**config.mk**
```make
export PLATFORM = ihp-sg13g2
export DESIGN_NAME = matmul_load_ctrl
export DESIGN_NICKNAME = d
export VERILOG_FILES = /design/src/rtl/matmul_load_ctrl_pkg.sv /design/src/rtl/matmul_load_ctrl_matrix_wr_bank.sv /design/src/rtl/matmul_load_ctrl.sv
export SDC_FILE = /design/constraint.sdc
export NUM_CORES = 1
export LEC_CHECK = 0
export BUFFER_PORTS_ARGS = -buffer_cell sg13g2_buf_2
export CORE_MARGIN = 25
export CORE_UTILIZATION = 51
export DETAILED_ROUTE_END_ITERATION = 10
export PLACE_DENSITY = 0.78
export SLEW_MARGIN = 20
export SYNTH_ARGS = -nofsm -noshare
export SYNTH_HDL_FRONTEND = slang
export SYNTH_SLANG_ARGS = --single-unit
```
**constraint.sdc**
```tcl
create_clock -name clk -period 1.6 [get_ports clk]
set_clock_uncertainty 0.15 [all_clocks]
set_input_delay 0.48 -clock clk [delete_from_list [all_inputs] [get_ports clk]]
set_output_delay 0.48 -clock clk [all_outputs]
set_load 0.02 [all_outputs]
```
**src/rtl/matmul_load_ctrl_pkg.sv**
```systemverilog
// Shared definitions for the matrix operand loader.
//  - FSM state encodings (2 bit, legacy localparam style)
//  - err bit indices
//  - index-width and element bit-offset helpers used by the top and the shadow banks
package matmul_load_ctrl_pkg;

  localparam logic [1:0] ST_IDLE   = 2'd0;
  localparam logic [1:0] ST_COMMIT = 2'd1;
  localparam logic [1:0] ST_REQ    = 2'd2;
  localparam logic [1:0] ST_DRAIN  = 2'd3;

  localparam int ERR_ADDR    = 0;  // write address out of range
  localparam int ERR_GO_BUSY = 1;  // go while a request is in flight
  localparam int ERR_TIMEOUT = 2;  // compute_done never arrived

  // Width of a row/column index; kept at least 1 bit so a 1-wide matrix still has a port.
  function automatic int idx_w(input int n);
    return (n > 1) ? $clog2(n) : 1;
  endfunction

  // LSB of element (r,c) in a row-major flat bus of m columns, w bits per element.
  function automatic int elem_lsb(input int r, input int c, input int m, input int w);
    return (r * m + c) * w;
  endfunction

endpackage

```
**src/rtl/matmul_load_ctrl_matrix_wr_bank.sv**
```systemverilog
// matrix_wr_bank: N x M shadow register array for one operand matrix.
//  clk, reset   : clock, asynchronous active-low reset (array clears to zero)
//  wr_en        : write strobe for this bank
//  wr_row/col   : element address
//  wr_data      : element value
//  flat         : whole array, row-major, element (r,c) at [(r*M+c)*WIDTH +: WIDTH]
//  addr_err     : high while wr_en is asserted with an out-of-range address (write dropped)
module matrix_wr_bank
  import matmul_load_ctrl_pkg::*;
#(
  parameter int MATRIX_N = 3,
  parameter int MATRIX_M = 3,
  parameter int WIDTH    = 16
) (
  input  logic                               clk,
  input  logic                               reset,
  input  logic                               wr_en,
  input  logic [idx_w(MATRIX_N)-1:0]         wr_row,
  input  logic [idx_w(MATRIX_M)-1:0]         wr_col,
  input  logic [WIDTH-1:0]                   wr_data,
  output logic [MATRIX_N*MATRIX_M*WIDTH-1:0] flat,
  output logic                               addr_err
);

  logic in_range;

  // Index widths are rounded up to a power of two, so e.g. row 3 is encodable for N=3.
  assign in_range = (int'(wr_row) < MATRIX_N) && (int'(wr_col) < MATRIX_M);
  assign addr_err = wr_en && !in_range;

  // NOTE: this array is small and downstream logic must see zeros after reset, so it is
  // reset like any control register; large RAM-style arrays would normally be left unreset.
  always_ff @(posedge clk or negedge reset) begin
    if (!reset) begin
      flat <= '0;
    end else if (wr_en && in_range) begin
      flat[elem_lsb(int'(wr_row), int'(wr_col), MATRIX_M, WIDTH) +: WIDTH] <= wr_data;
    end
  end

endmodule

```
**src/rtl/matmul_load_ctrl.sv**
```systemverilog
// matmul_load_ctrl: loads operand matrices A and B element-serially into shadow banks,
// commits them to the flat buses feeding the display/compute block, and runs the
// read_ready/compute_done handshake. Shadow banks stay writable in every state, so the
// next operand pair can be loaded while the current pair is being computed.
//  clk, reset     : clock, asynchronous active-low reset
//  wr_en/sel/row/col/data : element write port (sel 0 = A, 1 = B)
//  go             : 1-cycle request to commit shadow banks and start a compute
//  compute_done   : level from the compute block, high when the result is ready
//  matrix_a/b     : active operand buses, change only on the commit edge
//  read_ready     : operands valid, compute requested
//  busy           : FSM not idle
//  done           : 1-cycle pulse when compute_done is accepted
//  err            : sticky [0] addr range, [1] go while busy, [2] timeout; cleared by an accepted go
module matmul_load_ctrl
  import matmul_load_ctrl_pkg::*;
#(
  parameter int MATRIX_N    = 3,
  parameter int MATRIX_M    = 3,
  parameter int WIDTH       = 16,
  parameter int TIMEOUT_CYC = 1048576
) (
  input  logic                               clk,
  input  logic                               reset,
  input  logic                               wr_en,
  input  logic                               wr_sel,
  input  logic [idx_w(MATRIX_N)-1:0]         wr_row,
  input  logic [idx_w(MATRIX_M)-1:0]         wr_col,
  input  logic [WIDTH-1:0]                   wr_data,
  input  logic                               go,
  input  logic                               compute_done,
  output logic [MATRIX_N*MATRIX_M*WIDTH-1:0] matrix_a,
  output logic [MATRIX_N*MATRIX_M*WIDTH-1:0] matrix_b,
  output logic                               read_ready,
  output logic                               busy,
  output logic                               done,
  output logic [2:0]                         err
);

  localparam int BUS_W = MATRIX_N * MATRIX_M * WIDTH;
  localparam int CNT_W = $clog2(TIMEOUT_CYC);
  localparam logic [CNT_W-1:0] CNT_LAST = CNT_W'(TIMEOUT_CYC - 1);

  logic [1:0]       state;
  logic [CNT_W-1:0] cnt;
  logic [BUS_W-1:0] shadow_a, shadow_b;
  logic             addr_err_a, addr_err_b;
  logic [2:0]       err_next;
  logic             timeout_hit;

  matrix_wr_bank #(.MATRIX_N(MATRIX_N), .MATRIX_M(MATRIX_M), .WIDTH(WIDTH)) u_bank_a (
    .clk      (clk),
    .reset    (reset),
    .wr_en    (wr_en && !wr_sel),
    .wr_row   (wr_row),
    .wr_col   (wr_col),
    .wr_data  (wr_data),
    .flat     (shadow_a),
    .addr_err (addr_err_a)
  );

  matrix_wr_bank #(.MATRIX_N(MATRIX_N), .MATRIX_M(MATRIX_M), .WIDTH(WIDTH)) u_bank_b (
    .clk      (clk),
    .reset    (reset),
    .wr_en    (wr_en && wr_sel),
    .wr_row   (wr_row),
    .wr_col   (wr_col),
    .wr_data  (wr_data),
    .flat     (shadow_b),
    .addr_err (addr_err_b)
  );

  assign read_ready  = (state == ST_REQ);
  assign busy        = (state != ST_IDLE);
  assign timeout_hit = (state == ST_REQ) && !compute_done && (cnt == CNT_LAST);

  // An accepted go wipes the sticky bits, but an event on that same edge still records.
  // NOTE: every output of this block gets a value before any condition, so no latch is inferred.
  always_comb begin
    err_next = err;
    if (state == ST_IDLE && go) err_next = '0;
    if (addr_err_a || addr_err_b)   err_next[ERR_ADDR]    = 1'b1;
    if (go && state != ST_IDLE)     err_next[ERR_GO_BUSY] = 1'b1;
    if (timeout_hit)                err_next[ERR_TIMEOUT] = 1'b1;
  end

  // NOTE: registers use non-blocking assignments so every flop samples pre-edge values;
  // this is what lets a same-edge shadow write and commit give the old value to active.
  always_ff @(posedge clk or negedge reset) begin
    if (!reset) begin
      state    <= ST_IDLE;
      cnt      <= '0;
      matrix_a <= '0;
      matrix_b <= '0;
      done     <= 1'b0;
      err      <= '0;
    end else begin
      done <= 1'b0;
      err  <= err_next;
      case (state)
        ST_IDLE: begin
          if (go) state <= ST_COMMIT;
        end
        ST_COMMIT: begin
          matrix_a <= shadow_a;
          matrix_b <= shadow_b;
          cnt      <= '0;
          state    <= ST_REQ;
        end
        ST_REQ: begin
          if (compute_done) begin
            done  <= 1'b1;
            state <= ST_DRAIN;
          end else if (cnt == CNT_LAST) begin
            state <= ST_DRAIN;
          end else begin
            cnt <= cnt + 1'b1;
          end
        end
        default: begin  // ST_DRAIN: wait for the compute block to drop its result flag
          if (!compute_done) state <= ST_IDLE;
        end
      endcase
    end
  end

endmodule

```
**Word level (Yosys, flattened, before mapping)**

Index checks and enable logic that the tools add are counted.

- Word-level logic and storage cells: 65
- Output and inout port bits: 294
- Input port bits: 26
- Bits in registers: 602

- Mux-type cells: 16
- Multipliers: 1
- Reductions and logical operators: 23
- Add/subtract/negate cells: 3
- Equality and inequality tests: 8
- Order comparisons: 2
- Shift-type cells: 2

Operator list:

| cell | count |
|---|---|
| bitwise mux 144 bit | 2 |
| variable shift 16 x 33 -> 144 bit, first input constant | 1 |
| indexed part select 16 x 33 -> 144 bit | 1 |
| 2-to-1 mux 20 bit | 2 |
| case mux 20 bit (2 select lines) | 1 |
| negation 32 -> 33 bit | 1 |
| adder 28 x 3 -> 28 bit | 1 |
| adder 20 x 1 -> 20 bit, second input constant | 1 |
| == test 20 bit, second input constant | 1 |
| logical AND 1 bit | 11 |
| nonzero test 2 bit | 5 |
| 2-to-1 mux 2 bit | 4 |
| != test 2 bit, second input constant | 3 |
| case mux 2 bit (3 select lines) | 1 |
| AND reduction 3 bit | 2 |
| 2-to-1 mux 1 bit | 5 |
| < comparator 2 bit, second input constant | 2 |
| multiplier 2 x 2 -> 4 bit, second input constant | 1 |
| != test 4 x 1 -> 1 bit, second input constant | 1 |
| zero test 1 bit | 3 |
| 2-to-1 mux 3 bit | 1 |
| != test 3 x 2 -> 1 bit, second input constant | 1 |
| == test 2 x 1 -> 1 bit, second input constant | 1 |
| == test 2 bit, second input constant | 1 |
| 2 further kinds | 2 |

**Logic depth before layout (Yosys ltp)**

Gate-level depths: netlist (run 1).

- Depth in word-level cells: 6
- Mapped depth: 8
- Mapped depth without buffers: 6

**Modules after synthesis**

Synthesis (run 1) repeated with hierarchy kept, for this count alone.

- Cell total of the unflattened synthesis: 1443
- Area, all modules: 42750.8 um2

Modules (own cells, without submodules):

| module | seq. area each (um2) | cells each | area an instance (um2) | instances |
|---|---|---|---|---|
| matmul_load_ctrl | 15382.5 | 772 | 22231.8 | 1 |
| matrix_wr_bank (u_bank_b) | 7054.4 | 334 | 10264.0 | 1 |
| matrix_wr_bank (u_bank_a) | 7054.4 | 337 | 10255.0 | 1 |

**Worst setup path before layout (run 1)**

OpenSTA, ideal clock, no wires.

- Path type: input port to flip-flop
- Start point: in wr_row[1]
- End point: reg u_bank_b.flat[10]
- Setup time: 122 ps
- Buffers on the path: 4
- Path slack: -61 ps
- Arrival: 1389 ps
- Stages: 7
- Required time: 1328 ps
- Cell sequence: buf_2 or4_1 buf_4 nor2_1 buf_2 buf_2 mux2_1

- Word-level cells in the longest chain between the ends: 5
- Elaborated cells between the ends (all ways): 9
- Those cells by class: add/sub: 2; mul: 1; order compare: 1; shift: 2; mux: 1; reduce/logical: 2

RTL lines:

| what | line | text |
|---|---|---|
| from (decl) | matmul_load_ctrl.sv:26 | `input logic [idx_w(MATRIX_N)-1:0] wr_row,` |
| multiplier 2 x 2 -> 4 bit | matmul_load_ctrl_pkg.sv:23 | `return (r * m + c) * w;` |
| adder 28 x 3 -> 28 bit | matmul_load_ctrl_pkg.sv:23 |  |
| negation 32 -> 33 bit | matmul_load_ctrl_matrix_wr_bank.sv:37 | `flat[elem_lsb(int'(wr_row), int'(wr_col), MATRIX_M, WIDTH) +: WIDTH] <= wr_data;` |
| indexed part select 16 x 33 -> 144 bit or variable shift 16 x 33 -> 144 bit (tied branches) | matmul_load_ctrl_matrix_wr_bank.sv:37 |  |
| bitwise mux 144 bit | matmul_load_ctrl_matrix_wr_bank.sv:37 |  |
| to (signal, indexed assignment) | matmul_load_ctrl_matrix_wr_bank.sv:37 |  |
| to (decl) | matmul_load_ctrl_matrix_wr_bank.sv:21 | `output logic [MATRIX_N*MATRIX_M*WIDTH-1:0] flat,` |

Parallel ways exist; a longest one is shown, timed or not.
A chain may end at the register's enable or synchronous reset.

**Worst setup path after layout (run 1)**

- Start point: reg cnt[2]
- End point: reg cnt[17]

- Word-level cells in the longest chain between the ends: 4
- Elaborated cells between the ends (all ways): 7
- Those cells by class: add/sub: 1; eq/ne: 2; mux: 3; reduce/logical: 1

RTL lines:

| what | line | text |
|---|---|---|
| from (decl) | matmul_load_ctrl.sv:44 | `logic [CNT_W-1:0] cnt;` |
| from (signal assigned) | matmul_load_ctrl.sv:116 | `cnt <= cnt + 1'b1;` |
| adder 20 x 1 -> 20 bit | matmul_load_ctrl.sv:116 |  |
| 2-to-1 mux 20 bit | matmul_load_ctrl.sv:113 | `end else if (cnt == CNT_LAST) begin` |
| 2-to-1 mux 20 bit | matmul_load_ctrl.sv:110 | `if (compute_done) begin` |
| case mux 20 bit (2 select lines) | matmul_load_ctrl.sv:99 | `case (state)` |

Parallel ways exist; a longest one is shown, timed or not. The select of a mux whose other input is x is not followed.

==> results.py, run 1 <==
metrics = {
    "status": {
        "status": "finished with violations",
        "violations": "fanout limit",
    },
    "global_route": {
        "grt_antenna_before_repair": 0,
        "grt_pass1_wl_um": 140800,
        "grt_pass1_vias": 17000,
        "gr-total-overflow": 0,
        "grt_max_degree": 17,
        "track_usage": 0.1068,
    },
    "drt": {
        "metal4_wirelength_um": 2335,
        "via_count": 16130,
        "metal2Wirelength_um": 50420,
        "drtAntennaViolNets": 0,
        "drt_iter0_markers": 797,
        "first_pass_iters": 7,
        "wl_metal3_um": 43430,
        "wl_per_cell_um": 39.09,
        "drcViolationCount": 0,
        "finalWirelength_um": 96200,
        "viasPerCell": 6.555,
    },
    "worst_setup_path": {
        "crit_required_ns": 1.65,
        "arrival_ns": 1.61,
        "worstSetupStartpointType": "register",
        "worstPathMaxFanout": 4,
        "reg2regPathDepth": 5,
        "setup.worst_path.class": "reg -> reg",
        "endpoint_kind": "register",
    },
    "layout": {
        "final_nets": 2484,
        "fin_cells": 2461,
        "fillers": 3534,
        "regArea_um2": 29490,
        "syn_to_final_growth_pct": 26.92,
        "drive_above_1_share": 0.2702,
        "n_antenna_cell": 0,
        "multiInputGateArea_um2": 11980,
        "stdcell_area_um2": 54100,
    },
    "placement": {
        "placed_area_um2": 49630,
        "gp_congestion": 0.5732,
        "place_inst": 2362,
        "port_buffers": 319,
        "post-place-ws_ns": -0.2067,
        "dp_hpwl_um": 75000,
    },
    "cts": {
        "cts_root_buf": "buf_16",
        "clkSlewWorstSetupHoldPaths_ns": 0.02,
        "cts-buffers-inserted": 93,
        "htree_num_levels": 4,
        "clk_path_buf_depth": 3,
        "cts_tree": "built",
        "cts_hold_buf": 0,
        "cts.sinks": 602,
        "clk_latency_ns": 0.32,
    },
    "floorplan": {
        "core.rowCount": 76,
        "tap_cells": 0,
        "core_area_um2": 82870,
        "die_area_um2": 115000,
        "initial_core_util": 0.5143,
        "die_y_um": 339.1,
        "ios": 320,
        "die_w_um": 339.1,
    },
    "synth": {
        "netlist_area_um2": 42620,
        "syn_avg_cell_area_um2": 24.08,
        "synth.most_common_cell": "dfrbpq_1",
        "synth.ff_latch_count": 602,
        "yosysTopAreaCell": "dfrbpq_1",
        "yosysUniqueCellTypes": 31,
        "ys_warn_count": 1,
        "synth_top_flop_cell": "dfrbpq_1",
        "syn_nets": 1796,
        "ys_top_cells_by_area": "dfrbpq_1 69%, mux2_1 15%, o21ai_1 5.4%, nand2_1 5.0%, buf_1 1.3%",
        "synthTopCellsByCount": "602 x dfrbpq_1, 344 x mux2_1, 293 x nand2_1",
        "syn-instance-count": 1770,
        "seq_area_frac_synth": 0.6919,
        "synth_top_cell_area_share": 0.6919,
    },
    "timing": {
        "post-route-period-util": 0.9710,
        "final_hold_viol_count": 0,
        "tns_ns": 0,
        "final-setup-viol-count": 0,
        "fmax_mhz": 643.7,
        "finalWorstSetupSlack_ns": 0.04640,
        "slew_violations": 0,
        "tightest_slew_ns": 0.2726,
        "min_period_ns": 1.554,
        "grt_setup_unrepaired": "false",
        "drv_fanout": 1,
        "maxSlewHeadroom": 0.8913,
    },
    "worst_hold_path": {
        "whs_path_depth": 2,
        "worst_hold_path_type": "reg -> reg",
    },
    "power_and_ir_drop": {
        "vdd_ir_drop_max_mv": 17.15,
        "p_leak_nw": 2310,
        "power_density_nw_per_um2": 907.1,
        "total_power_mw": 49.07,
    },
    "job": {
        "maxCapViolations": 0,
    },
}
## flip-flops by register name, indices dropped and copies added (netlist names)
signal / cells
matrix_b: 144
u_bank_b.flat: 144
cnt: 20
matrix_a: 144
done: 1
err: 3
state: 2
u_bank_a.flat: 144
## kinds of logic after synthesis
| family | Yosys count | synth area share |
|---|---|---|
| flops | 602 | 0.6919 |
| mux | 344 | 0.1464 |
| simple gates | 401 | 0.07420 |
| buf+inv | 146 | 0.02733 |
| xor+xnor | 1 | 0.0003406 |
| compound gates | 276 | 0.05976 |
## metrics by stage
| step | util | hold slack [ns] |
|---|---|---|
| floorplan | - | 0.1123 |
| global placement | 0.5988 | 0.1209 |
| detailed placement | 0.5989 | 0.1251 |
| CTS | 0.6526 | 0.1341 |
| global route | 0.6528 | 0.1460 |
| finish | 0.6528 | 0.1300 |
## per-layer routing
metal	track usage	share of wire	vias to the layer above
Metal1	-	-	7969
Metal2	0.2612	0.52	7880
Metal3	0.1726	0.45	281
Metal4	0.002112	0.024	2
Metal5	0	0.000083	-
## worst max-delay path, cell delays in order, from the launching register on
cell	delay, ns
dfrbpq_1	0.21
nand3_1	0.18
nor4_1	0.21
nand4_1	0.29
nor3_1	0.20
mux2_1	0.20
## cells in the final DEF (no fill, tap or decap), types with 22 or more instances in the layout
cell and instances:
dfrbpq_1 600, buf_4 77, mux2_1 344, buf_16 109, buf_2 396, buf_8 71, o21ai_1 252, nor2_1 22
buf_1 162, nand2_1 293
## report_power, final
| group | switching, mW | total, mW | internal (mW) |
|---|---|---|---|
| Combinational | 4.39 | 8.55 | 4.16 |
| Clock | 4.41 | 13.3 | 8.89 |
| Sequential | 1.63 | 27.2 | 25.6 |
## final cells by class
cell class,count,share of cell area
flip-flops and latches,602,0.5452
clock buffers,98,0.08217
repair buffers,717,0.1490
multi-input cells,1022,0.2214
inverters,22,0.002247
## what timing repair did
action / 4_1_cts / 5_1_grt
resized for setup: 2 / 2
setup endpoints to repair: 1 / 2
setup buffers: 0 / 1
pin swaps: 0 / 4
endpoints found under the hold margin: 0 / 0
## path summary, 6_finish.rpt
check,from,slack (ns),endpoint
worst min-delay path,u_bank_a.flat[32],0.13,u_bank_a.flat[32]
min in group asynchronous,reset,0.27,matrix_b[140]
worst max-delay path,cnt[2],0.05,cnt[17]
worst min register to register,u_bank_a.flat[32],0.13,u_bank_a.flat[32]
max in group asynchronous,reset,0.39,u_bank_a.flat[38]
worst max register to register,cnt[2],0.05,cnt[17]
(Power assumes the default switching activity.)
==> run 2, diff against run 1 <==
--- a/config.mk
+++ b/config.mk
@@ -10,7 +10,7 @@
 export CORE_UTILIZATION = 51
 export DETAILED_ROUTE_END_ITERATION = 10
 export PLACE_DENSITY = 0.78
-export SLEW_MARGIN = 20
+export RECOVER_POWER = 100
 export SYNTH_ARGS = -nofsm -noshare
 export SYNTH_HDL_FRONTEND = slang
 export SYNTH_SLANG_ARGS = --single-unit
==> results.py, run 2 (synthesized netlist as in run 1, its figures left out) <==
metrics = {
    "timing": {
        "grt_setup_unrepaired": "false",
        "slew_violations": 0,
        "holdWs_ns": 0.1301,
        "final_hold_viol_count": 0,
        "fmax_mhz": 625.9,
        "maxSlewHeadroom": 0.8619,
        "post-route-period-util": 0.9986,
        "tightest_slew_ns": 0.3464,
        "drv_fanout": 1,
        "min_period_ns": 1.598,
        "final-setup-viol-count": 0,
    },
    "power_and_ir_drop": {
        "p_leak_nw": 2340,
        "vdd_ir_drop_max_mv": 16.71,
        "power_density_nw_per_um2": 927.4,
    },
    "drt": {
        "viasPerCell": 6.587,
        "wl_per_cell_um": 39.03,
        "drcViolationCount": 0,
        "wl_metal3_um": 43440,
        "drt_iter0_markers": 810,
        "first_pass_iters": 5,
        "metal2Wirelength_um": 49780,
        "via_count": 16210,
        "finalWirelength_um": 96060,
        "metal4_wirelength_um": 2819,
        "drtAntennaViolNets": 0,
    },
    "cts": {
        "clk_path_buf_depth": 3,
        "htree_num_levels": 4,
        "cts_root_buf": "buf_16",
        "cts-buffers-inserted": 93,
        "clk_latency_ns": 0.32,
        "cts_tree": "built",
        "clkSlewWorstSetupHoldPaths_ns": 0.02,
        "cts.sinks": 602,
        "cts_hold_buf": 0,
    },
    "worst_setup_path": {
        "critPathBufInv": 4,
        "crit_top_cell": "buf_2",
        "endpoint_kind": "register",
        "crit_chain": "buf_1 -> or4_1 -> buf_2 -> nor2_1 -> buf_8 -> buf_2 -> mux2_1",
        "max_stage_delay_ns": 0.23,
        "reg2reg_slack_ns": 0.07,
        "r2r-start": "cnt[2]",
        "arrival_ns": 1.65,
        "crit_required_ns": 1.65,
        "reg2regPathDepth": 5,
        "worstPathMaxFanout": 8,
        "setup.worst_path.class": "in -> reg",
        "r2r-end": "cnt[17]",
        "cp_top_family": "buffers and inverters",
        "worstSetupStartpointType": "input port",
        "cp_slowest_cell": "nor2_1",
    },
    "layout": {
        "final_nets": 2484,
        "syn_to_final_growth_pct": 22.19,
        "layout_common_cells": "613 x buf_1, 600 x dfrbpq_1, 344 x mux2_1",
        "post-route-util": 0.6284,
        "stdcell_area_um2": 52080,
        "final_common_cell": "buf_1",
        "drive_above_1_share": 0.08655,
        "n_antenna_cell": 0,
    },
    "worst_hold_path": {
        "whs_path_depth": 2,
        "worst_hold_path_type": "reg -> reg",
        "hold_path_startpoint": "u_bank_a.flat[47]",
        "worst_hold_path.endpoint": "u_bank_a.flat[47]",
    },
    "floorplan": {
        "die_area_um2": 115000,
        "tap_cells": 0,
        "core_area_um2": 82870,
        "initial_core_util": 0.5143,
        "ios": 320,
        "die_y_um": 339.1,
        "core.rowCount": 76,
        "die_w_um": 339.1,
    },
    "global_route": {
        "track_usage": 0.1068,
        "grt_antenna_before_repair": 0,
        "gr-total-overflow": 0,
        "grt_max_degree": 17,
        "grt_pass1_wl_um": 140800,
        "grt_pass1_vias": 17000,
    },
    "placement": {
        "port_buffers": 319,
        "dp_hpwl_um": 75000,
        "placed_area_um2": 49630,
        "gp_congestion": 0.5732,
    },
    "status": {
        "status": "finished with violations",
        "violations": "fanout limit",
    },
    "job": {
        "maxCapViolations": 0,
    },
}
run 2: what timing repair did:
action,CTS,global route
setup buffers,0,1
resized for setup,2,2
gates cloned,0,0
pin swaps,0,4
hold endpoints to repair,0,0
setup endpoints to repair,1,2
run 2: worst reg2reg max path, stage by stage, from the launching register on:
cell and delay [ns]:
dfrbpq_1 0.21, nand3_1 0.19, nor4_1 0.20, nand4_1 0.28, nor3_1 0.19, mux2_1 0.20
run 2: how the worst max path moves through the flow:
stage                          from           endpoint  slack (ns)  depth (start not counted)
after CTS                  state[0]         read_ready       0.003                          3
after global routing          reset             cnt[2]       0.002                          4
after global placement    wr_row[0]  u_bank_b.flat[86]       -0.17                          7
after detailed placement  wr_col[0]  u_bank_b.flat[92]       -0.21                          8
final                     wr_col[1]   u_bank_b.flat[9]       0.002                          7
after floorplan           wr_row[1]  u_bank_b.flat[10]       0.009                          7
run 2: per-stage QoR:
step	worst slack (ns)	power (mW)	TNS [ns]	instances
after floorplan	0.009086	31.49	0	1770
after global routing	0.001561	49.79	0	2461
after detailed placement	-0.2067	35.94	-17.18	2362
after CTS	0.002599	49.23	0	2460
final	0.002213	48.30	0	2461
after global placement	-0.1724	35.65	-10.45	2361
run 2: power breakdown:
| part | total [mW] | internal [mW] | switching [mW] |
|---|---|---|---|
| sequential | 27.2 | 25.6 | 1.60 |
| combinational | 7.82 | 3.48 | 4.35 |
| clock | 13.3 | 8.89 | 4.41 |
run 2: final cells by class:
class	instances	area, µm²
repair buffers	717	6049
fillers	3826	30790
clock buffers	98	4445
flip-flops and latches	602	29490
inverters	22	121.6
multi-input cells	1022	11970
run 2: metal layers:
metal | global-route usage | part of all wire | vias to the layer above
Metal5 | 0 | 0.00024 | -
Metal2 | 0.2612 | 0.52 | 7930
Metal3 | 0.1726 | 0.45 | 301
Metal1 | - | - | 7976
Metal4 | 0.002112 | 0.029 | 4
==> run 3, diff against run 2 <==
--- a/config.mk
+++ b/config.mk
@@ -6,10 +6,12 @@
 export NUM_CORES = 1
 export LEC_CHECK = 0
 export BUFFER_PORTS_ARGS = -buffer_cell sg13g2_buf_2
+export CELL_PAD_IN_SITES_DETAIL_PLACEMENT = 1
+export CELL_PAD_IN_SITES_GLOBAL_PLACEMENT = 1
 export CORE_MARGIN = 25
-export CORE_UTILIZATION = 51
+export CORE_UTILIZATION = 43
 export DETAILED_ROUTE_END_ITERATION = 10
-export PLACE_DENSITY = 0.78
+export PLACE_DENSITY_LB_ADDON = 0.1
 export RECOVER_POWER = 100
 export SYNTH_ARGS = -nofsm -noshare
 export SYNTH_HDL_FRONTEND = slang
==> results.py, run 3 (synthesized netlist as in run 1, its figures left out) <==
metrics = {
    "drt": {
        "top_layer_used": "Metal4",
        "viasPerCell": 6.256,
        "drtAntennaViolNets": 0,
        "metal2Wirelength_um": 50260,
        "first_pass_iters": 4,
        "drcViolationCount": 0,
        "drt_iter0_markers": 564,
        "via_count": 15460,
        "wl_metal3_um": 48190,
        "metal4_wirelength_um": 536,
        "wl_per_cell_um": 40.06,
        "finalWirelength_um": 98980,
    },
    "worst_setup_path": {
        "endpoint_kind": "asynchronous set/reset pin",
        "arrival_ns": 1.61,
        "worstPathMaxFanout": 8,
        "crit_required_ns": 1.62,
        "setup.worst_path.class": "in -> async",
        "worstSetupStartpointType": "input port",
    },
    "placement": {
        "gp_congestion": 0.5532,
        "port_buffers": 319,
        "dp_hpwl_um": 78160,
    },
    "layout": {
        "layout_common_cells": "601 x dfrbpq_1, 534 x buf_1, 344 x mux2_1",
        "n_antenna_cell": 0,
        "drive_above_1_share": 0.1214,
        "final_common_cell": "dfrbpq_1",
        "syn_to_final_growth_pct": 22.76,
        "post-route-util": 0.5377,
        "final_nets": 2494,
    },
    "floorplan": {
        "initial_core_util": 0.4380,
        "die_area_um2": 133100,
        "die_w_um": 364.8,
        "core_area_um2": 97300,
        "core.rowCount": 82,
        "die_y_um": 364.8,
        "ios": 320,
        "tap_cells": 0,
    },
    "power_and_ir_drop": {
        "power_frac_clock": 0.276,
        "power_density_nw_per_um2": 925.0,
        "vdd_ir_drop_max_mv": 56.44,
        "p_seq_frac": 0.562,
        "p_leak_nw": 3011,
        "swShare": 0.2127,
        "comb_power_share": 0.162,
        "total_power_mw": 48.40,
        "internal_power_mw": 38.10,
        "power_switching_mw": 10.29,
    },
    "global_route": {
        "grt_pass1_vias": 17440,
        "grt_max_degree": 17,
        "grt_pass1_wl_um": 143600,
        "gr-total-overflow": 0,
        "track_usage": 0.09629,
        "grt_antenna_before_repair": 0,
    },
    "timing": {
        "final-setup-viol-count": 0,
        "post-route-period-util": 0.9950,
        "slew_violations": 0,
        "fmax_mhz": 628.2,
        "maxSlewHeadroom": 0.8635,
        "tightest_slew_ns": 0.3423,
        "min_period_ns": 1.592,
        "final_hold_viol_count": 0,
        "drv_fanout": 1,
    },
    "status": {
        "status": "finished with violations",
        "violations": "fanout limit",
    },
    "cts": {
        "clk_latency_ns": 0.35,
        "clk_path_buf_depth": 3,
        "cts_hold_buf": 0,
        "clkSlewWorstSetupHoldPaths_ns": 0.02,
        "cts_tree": "built",
        "cts-buffers-inserted": 93,
        "htree_num_levels": 4,
        "cts_root_buf": "buf_16",
        "cts.sinks": 602,
    },
    "job": {
        "maxCapViolations": 0,
    },
    "worst_hold_path": {
        "worst_hold_path_type": "reg -> reg",
    },
}
==> run 3: changes by cell type in the layout (fill, tap and decap cells not counted) <==
cell	delta
buf_1	-79
buf_2	+78
buf_8	+8
buf_4	+6
buf_16	-4
dfrbpq_1	+1
dfrbpq_2	-1
dlygate4sd1_1	+1
==> run 3: worst max-delay path, stage by stage <==
cell and delay (ns):
buf_1 0.06, buf_1 0.26, buf_1 0.28, buf_1 0.26
buf_1 0.26
==> run 3: timing repair <==
item / in CTS / in global routing
cloned: 0 / 0
resized for setup: 3 / 3
pin swaps: 1 / 2
setup buffers: 1 / 5
setup endpoints to repair: 2 / 8
==> run 3: layout make-up <==
class	instances	area, µm²
multi-input combinational	1022	11970
timing repair buffer	727	6292
clock buffer	98	4445
inverter	22	121.6
fill	5729	44980
sequential	602	29490
==> run 3: per-layer routing <==
metal,vias to the layer above,track usage
Metal1,7991,-
Metal2,7398,0.2184
Metal3,69,0.1701
Metal4,0,0.0007600
Metal5,-,0
==> run 3: stage by stage <==
step / hold slack (ns) / setup WS, ns / std cells / setup TNS [ns] / area, µm²
after floorplan: 0.1123 / 0.009086 / 1770 / 0 / 42640
after global placement: 0.1216 / -0.07513 / 2364 / -3.741 / 49350
after detailed placement: 0.1258 / -0.1275 / 2367 / -10.25 / 49370
after CTS: 0.1296 / 0.003693 / 2466 / 0 / 53830
after global routing: 0.04976 / -0.01769 / 2471 / -0.01769 / 52320
final: 0.1301 / 0.008032 / 2471 / 0 / 52320
==> run 3: path summary, 6_finish.rpt <==
| path | depth (start not counted) | from | slack (ns) | endpoint |
|---|---|---|---|---|
| worst min register to register | 2 | u_bank_a.flat[48] | 0.13 | u_bank_a.flat[48] |
| worst max-delay path | 5 | reset | 0.008 | matrix_b[85] |
| worst max register to register | 6 | state[0] | 0.07 | matrix_b[95] |
| min in group asynchronous | 3 | reset | 0.62 | matrix_a[29] |
| worst min-delay path | 2 | u_bank_a.flat[48] | 0.13 | u_bank_a.flat[48] |
| max in group clk | 7 | wr_en | 0.04 | u_bank_b.flat[11] |
==> run 3: power groups by stage <==
stage | registers (mW) | clock network (mW) | logic (mW)
2_1_floorplan | 28.1 | 0 | 3.38
3_3_place_gp | 27.4 | 0 | 8.44
3_5_place_dp | 27.5 | 0 | 8.57
4_1_cts | 27.3 | 13.5 | 8.63
5_1_grt | 27.6 | 14.0 | 8.57
6_report | 27.2 | 13.3 | 7.86
